### src/rtl/seq_chk_pkg.sv
// rtl/seq_chk_pkg.sv - shared constants and helpers for the sequence implication checker
package seq_chk_pkg;

  // Sequence length: one `a` position, NUM_B `b` positions, NUM_C `c` positions.
  function automatic int seq_len(input int num_b, input int num_c);
    return 1 + num_b + num_c;
  endfunction

  function automatic logic [31:0] cnt_max(input int width);
    return 32'hFFFF_FFFF >> (32 - width);
  endfunction

  function automatic logic [31:0] sat_inc(input logic [31:0] val, input logic [31:0] max_val);
    return (val >= max_val) ? max_val : val + 32'd1;
  endfunction

endpackage

### src/rtl/seq_chk_lane.sv
// rtl/seq_chk_lane.sv - one group's attempt tracker, pass/fail pulses and saturating fail counter
module seq_chk_lane
  import seq_chk_pkg::*;
#(
  parameter int NUM_B = 2,
  parameter int NUM_C = 3,
  parameter int CNT_W = 8
) (
  input  logic             clk,
  input  logic             rst,
  input  logic             en,
  input  logic             clr,
  input  logic             a,
  input  logic             b,
  input  logic             c,
  input  logic             d,
  output logic             match,
  output logic             fail,
  output logic             fail_next,
  output logic [CNT_W-1:0] fail_cnt
);

  localparam int          P    = seq_len(NUM_B, NUM_C);
  localparam int          SW   = P - 1;
  localparam logic [31:0] MAXV = cnt_max(CNT_W);

  logic [SW-1:0]    st_q, st_d;
  logic             match_q, match_d;
  logic             fail_q, fail_d;
  logic [CNT_W-1:0] cnt_q, cnt_d, cnt_base;
  logic             seq_end;

  // Bit k means some attempt has matched positions 0..k; attempts at the same position merge.
  always_comb begin
    st_d = '0;
    if (en) begin
      st_d[0] = a;
      for (int k = 1; k < SW; k++) begin
        st_d[k] = st_q[k-1] & ((k <= NUM_B) ? b : c);
      end
    end
  end

  assign seq_end = st_q[SW-1] & c;

  always_comb begin
    match_d  = en & seq_end & d;
    fail_d   = en & seq_end & ~d;
    cnt_base = clr ? '0 : cnt_q;
    cnt_d    = fail_d ? CNT_W'(sat_inc(32'(cnt_base), MAXV)) : cnt_base;
  end

  always_ff @(posedge clk or posedge rst) begin
    if (rst) begin
      st_q    <= '0;
      match_q <= 1'b0;
      fail_q  <= 1'b0;
      cnt_q   <= '0;
    end else begin
      st_q    <= st_d;
      match_q <= match_d;
      fail_q  <= fail_d;
      cnt_q   <= cnt_d;
    end
  end

  assign match     = match_q;
  assign fail      = fail_q;
  assign fail_next = fail_d;
  assign fail_cnt  = cnt_q;

endmodule

### config.mk
export PLATFORM = ihp-sg13g2
export DESIGN_NAME = seq_chk_lane
export DESIGN_NICKNAME = d
export VERILOG_FILES = /design/src/rtl/seq_chk_pkg.sv /design/src/rtl/seq_chk_lane.sv
export SDC_FILE = /design/constraint.sdc
export NUM_CORES = 1
export LEC_CHECK = 0
export BUFFER_PORTS_ARGS = -buffer_cell sg13g2_buf_2
export CAP_MARGIN = 20
export CORE_AREA = 18 18 81 84
export DETAILED_ROUTE_END_ITERATION = 10
export DIE_AREA = 0 0 99 102
export SLEW_MARGIN = 20
export SYNTH_ARGS = -nofsm -noshare
export SYNTH_HDL_FRONTEND = slang
export SYNTH_SLANG_ARGS = --single-unit
export TNS_END_PERCENT = 100
### constraint.sdc
create_clock -name clk -period 0.9 [get_ports clk]
set_clock_uncertainty 0.05 [all_clocks]
set_input_delay 0.18 -clock clk [delete_from_list [all_inputs] [get_ports clk]]
set_output_delay 0.18 -clock clk [all_outputs]
set_load 0.02 [all_outputs]
==> impl_metrics.csv, run 1 <==
group,metric,value,unit
critical_path,critPathKind,"register to register",
clock_network,clkSinkCount,15,
final_layout,fin_cells,114,
floorplanning,coreArea,4010,sq um
synthesis,ys_seq_area_share,62.2,%
routing,drc,0,
synthesis,synth_nets,71,
power_and_ir_drop,p_leak,151,nW
clock_network,clock_latency,0.18,ns
hold_path,worstHoldStart,"a",
timing,fmax,1040,MHz
power_and_ir_drop,power_density,728,nW/um^2
clock_network,cts-root-buf,"buf_2",
timing,period_minus_slack,0.963,ns
critical_path,crit_slowest_cell,"nor3_2",
timing,drv_fanout,0,
final_layout,fillers,258,
global_route,antenna_found_initial,0,
clock_network,cts.path.max_buffers,2,
floorplanning,ios,19,
clock_network,path_clk_slew,0.05,ns
power_and_ir_drop,pwr-share-comb,2.9,%
final_layout,fin_util,42.1,%
synthesis,synth_cell_types,15,
power_and_ir_drop,p_clk_share,23.7,%
timing,slew_viol_final,0,
synthesis,syn_inst,63,
global_route,grt_max_degree,8,
floorplanning,rows,17,
run,drv_cap,0,
timing,period_share,107,%
synthesis,synthesis.area,1180,sq um
hold_path,holdPathStages,2,
clock_network,cts_htree_levels,2,
timing,rsz0062_at_grt,"yes",
placed_design,portBuffers,18,
floorplanning,die-area,10100,sq um
routing,vias,605,
hold_path,hold_class,"input pin to register",
global_route,grt-ovfl-total,0,
critical_path,r2r_cells,4,
floorplanning,die_h,102,um
clock_network,numCtsBuffers,5,
power_and_ir_drop,ir_worst_vdd,3.51,mV
floorplanning,tapCellCount,0,
final_layout,layout-drive-gt1-share,37.7,%
critical_path,startpoint_type,"register",
critical_path,timing.rr.start,"fail_cnt[3]",
critical_path,crit_arrival,0.97,ns
critical_path,cp.depth,4,
critical_path,cp_top_family,"simple AND/OR/NAND/NOR gates",
synthesis,yosys_warnings,1,
placed_design,dp.cells,100,
timing,worst_pin_slew,0.199,ns
final_layout,layout_common_cells,"buf_2 (28), buf_1 (19), dfrbpq_1 (11)",
routing,vias_per_cell,5.31,
critical_path,slowest_delay,0.23,ns
synthesis,ys_ff_latch,15,
placed_design,hpwl,1.80,mm
critical_path,worstPathRequired,0.91,ns
power_and_ir_drop,fin_total_pwr,1.23,mW
floorplanning,start_util,29.5,%
placed_design,routabilityCongestion,0.527,
critical_path,crit_start,"fail_cnt[3]",
outcome,status,"finished with violations",
final_layout,regArea,742,sq um
final_layout,multi_input_area,461,sq um
final_layout,nNetsFinal,121,
timing,relSlewSlack,92.1,%
power_and_ir_drop,p_int,1.05,mW
power_and_ir_drop,switchingPower,176,uW
routing,drt-initial-drc-count,25,
floorplanning,dieWidth,99,um
clock_network,cts_tree,"done",
critical_path,cpMostUsedCell,"nor3_2",
final_layout,syn_to_final_growth,43.0,%
global_route,track_usage,3.58,%
power_and_ir_drop,p_seq_share,73.4,%
timing,hold_viol,0,
synthesis,avgSynthCellArea,18.7,sq um
routing,wirelength,2.41,mm
critical_path,path_buf_inv,0,
outcome,violations,"negative setup slack",
routing,first_pass_iters,2,
critical_path,regToRegSetupSlack,-0.06,ns
power_and_ir_drop,switching_share,14.3,%
global_route,grt_pass1_wl,3.79,mm
routing,drtAntennaViolNets,0,
timing,fin_ws,-0.0630,ns
final_layout,antenna_cells,0,
critical_path,endpoint_kind,"register",
critical_path,path_max_fanout,6,
critical_path,path_cells,"nand4_1, nor3_2, a21oi_1, nor3_2",
timing,finalSetupViolations,7,
global_route,grt_pass1_vias,643,
final_layout,final_common_cell,"buf_2",
routing,routedWlPerCell,21.2,um
[kinds of logic (layout without fill, tap and decap cells)]
family	Yosys count	in the layout	share of synthesized area, %
and+or+nand+nor	32	32	27.0
DFF	15	15	62.2
AOI/OAI and AO/OA	11	11	8.45
buffers and inverters	5	56	2.30
[per-layer routing]
layer	part of all wire (%)	wire length, um	GRT usage, %
Metal5	0	0	0
Metal4	2.9	71	0.188
Metal3	46	1120	6.32
Metal2	51	1220	7.95
[sequential cells by signal, indices dropped and copies added (netlist names)]
name	cells
fail	1
fail_cnt	8
match	1
st_q	5
[power groups by stage]
stage / registers [mW] / clock network (mW) / logic (mW)
6_report: 0.902 / 0.291 / 0.0355
4_1_cts: 0.902 / 0.302 / 0.0348
3_3_place_gp: 0.916 / 0 / 0.0342
5_1_grt: 0.900 / 0.335 / 0.0390
3_5_place_dp: 0.916 / 0 / 0.0347
2_1_floorplan: 0.915 / 0 / 0.00956
[what timing repair did]
| action | CTS | global route |
|---|---|---|
| hold buffers | 0 | 0 |
| resized for setup | 2 | 7 |
| pin swaps | 11 | 7 |
| setup endpoints to repair | 8 | 12 |
| setup buffers | 4 | 2 |
[path summary, 6_finish.rpt]
check | end
hold reg to reg | st_q[1]
hold / removal | st_q[0]
setup reg to reg | fail_cnt[6]
min in group asynchronous | st_q[0]
max in group asynchronous | match
setup / recovery | fail_cnt[6]
[Yosys cell counts]
cell      number  area, sq um
a21oi_1        9         81.6
and2_1         2         18.1
and3_1         6         76.2
dfrbpq_1      15          735
inv_1          5         27.2
nand2_1        4         29.0
nand3_1        5         45.4
nand4_1        2         21.8
nor2_1         2         14.5
nor2b_1        3         27.2
nor3_1         5         45.4
nor3_2         1         16.3
nor4_1         1         10.9
o21ai_1        2         18.1
or3_2          1         14.5
[worst reg2reg max path, stage by stage, from the launching register on]
cell and delay [ns]:
dfrbpq_2 0.20, nand4_1 0.17, nor3_2 0.23, a21oi_1 0.12, nor3_2 0.08
[metrics by stage]
stage	hold slack, ns	worst slack, ns	instance area [sq um]	setup TNS (ns)
2_1_floorplan	0.183	-0.0384	1200	-0.228
3_3_place_gp	0.209	-0.0608	1520	-0.318
5_1_grt	0.0743	-0.144	1690	-0.904
6_report	0.0946	-0.0630	1690	-0.279
4_1_cts	0.0884	-0.0508	1630	-0.273
3_5_place_dp	0.213	-0.0959	1520	-0.451
[cell type report]
cell class / count / area share (%)
sequential: 15 / 43.9
multi-input combinational: 43 / 27.3
timing repair buffer: 43 / 23.3
clock buffer: 7 / 3.54
inverter: 5 / 1.61
clock inverter: 1 / 0.322
Note: power is estimated with default switching activity, not from simulation.
==> run 2, diff against run 1 <==
--- a/config.mk
+++ b/config.mk
@@ -5,7 +5,7 @@
 export SDC_FILE = /design/constraint.sdc
 export NUM_CORES = 1
 export LEC_CHECK = 0
-export BUFFER_PORTS_ARGS = -buffer_cell sg13g2_buf_2
+export BUFFER_PORTS_ARGS = -buffer_cell sg13g2_buf_4
 export CAP_MARGIN = 20
 export CORE_AREA = 18 18 81 84
 export DETAILED_ROUTE_END_ITERATION = 10
==> impl_metrics.csv, run 2 (synthesized netlist as in run 1, its figures left out) <==
group,metric,value,unit
outcome,status,"finished with violations",
outcome,violations,"negative setup slack",
routing,first_pass_iters,4,
final_layout,antenna_cells,0,
critical_path,crit_slowest_cell,"dfrbpq_2",
routing,vias,629,
routing,drtAntennaViolNets,0,
floorplanning,start_util,29.5,%
critical_path,path_max_fanout,3,
floorplanning,rows,17,
timing,period_minus_slack,0.977,ns
run,drv_cap,0,
critical_path,startpoint_type,"register",
timing,worst_pin_slew,0.202,ns
timing,slew_viol_final,0,
final_layout,final_common_cell,"buf_1",
routing,vias_per_cell,5.42,
timing,setup_tns,-0.432,ns
final_layout,fin_cells,116,
timing,drv_fanout,0,
floorplanning,tapCellCount,0,
clock_network,cts_htree_levels,2,
global_route,grt_pass1_vias,664,
power_and_ir_drop,power_density,688,nW/um^2
clock_network,clock_latency,0.19,ns
clock_network,cts-root-buf,"buf_2",
global_route,antenna_found_initial,0,
placed_design,dp.cells,100,
floorplanning,dieWidth,99,um
floorplanning,coreArea,4010,sq um
clock_network,path_clk_slew,0.05,ns
critical_path,cpMostUsedCell,"buf_1",
power_and_ir_drop,p_leak,148,nW
clock_network,numCtsBuffers,5,
floorplanning,die_h,102,um
routing,routedWlPerCell,22.7,um
final_layout,layout-drive-gt1-share,39.7,%
placed_design,portBuffers,18,
routing,drt-initial-drc-count,42,
final_layout,largest_register_ffs,8,
critical_path,crit_arrival,1.00,ns
critical_path,path_cells,"nand4_1, buf_1, buf_1, buf_1, nor4_2, nor3_1",
clock_network,clkSinkCount,15,
global_route,grt_pass1_wl,4.13,mm
final_layout,nNetsFinal,123,
critical_path,worstPathRequired,0.92,ns
routing,drc,0,
critical_path,slowest_delay,0.20,ns
critical_path,critPathKind,"register to register",
hold_path,hold_class,"input pin to register",
final_layout,syn_to_final_growth,52.5,%
timing,finalSetupViolations,9,
clock_network,cts_tree,"done",
global_route,grt-ovfl-total,0,
floorplanning,ios,19,
power_and_ir_drop,ir_worst_vdd,5.51,mV
timing,rsz0062_at_grt,"yes",
routing,wirelength,2.63,mm
timing,fmax,1020,MHz
critical_path,endpoint_kind,"register",
placed_design,routabilityCongestion,0.512,
timing,period_share,109,%
final_layout,layout_common_cells,"buf_1 (19), buf_4 (18), buf_2 (13)",
floorplanning,die-area,10100,sq um
placed_design,hpwl,1.82,mm
global_route,grt_max_degree,9,
clock_network,cts.path.max_buffers,2,
final_layout,fin_util,44.9,%
global_route,track_usage,3.91,%
critical_path,regToRegSetupSlack,-0.08,ns
timing,fin_ws,-0.0774,ns
power_and_ir_drop,fin_total_pwr,1.24,mW
timing,hold_viol,0,
timing,relSlewSlack,91.9,%
run 2: timing repair:
action	CTS	global route
hold buffers	0	0
pin swaps	10	7
setup endpoints to repair	7	11
setup buffers	5	3
gates resized for setup	3	10
endpoints found under the hold margin	0	0
run 2: critical path, delay by kind of cell (launching register included):
| family | cells | cell delay (ns) |
|---|---|---|
| buffers and inverters | 3 | 0.26 |
| AND/OR/NAND/NOR | 3 | 0.36 |
| flip-flops | 1 | 0.20 |
run 2: path summary, 6_finish.rpt:
path | startpoint | endpoint | cells past startpoint
setup reg to reg | fail_cnt[0] | fail_cnt[6] | 6
hold reg to reg | st_q[3] | st_q[4] | 1
setup / recovery | fail_cnt[0] | fail_cnt[6] | 6
hold / removal | a | st_q[0] | 2
min in group asynchronous | rst | fail_cnt[1] | 2
max in group asynchronous | rst | st_q[2] | 3
run 2: power by group:
group | switching (mW) | internal (mW) | total [mW]
combinational | 0.0219 | 0.0200 | 0.0419
clock | 0.157 | 0.138 | 0.295
sequential | 0.000691 | 0.902 | 0.902
run 2: area by class of cell:
class / count / area [sq um]
clock buffers: 7 / 59.9
fillers: 250 / 2210
repair buffers: 45 / 504
flip-flops and latches: 15 / 742
inverters: 5 / 27.2
multi-input cells: 43 / 463
clock inverters: 1 / 5.44
run 2: routing by layer:
layer / vias to the layer above / global-route usage (%) / routed length [um]
Metal1: 337 / - / -
Metal2: 286 / 9.50 / 1440
Metal3: 6 / 6.35 / 1150
Metal4: 0 / 0.0940 / 40
Metal5: - / 0 / 0
run 2: through the flow:
step	instance area, sq um	worst slack (ns)	hold WS, ns
after floorplan	1200	-0.0384	0.183
after global placement	1610	-0.0761	0.208
after detailed placement	1610	-0.111	0.213
after CTS	1730	-0.0618	0.0829
after global routing	1800	-0.164	0.0637
final	1800	-0.0774	0.0906
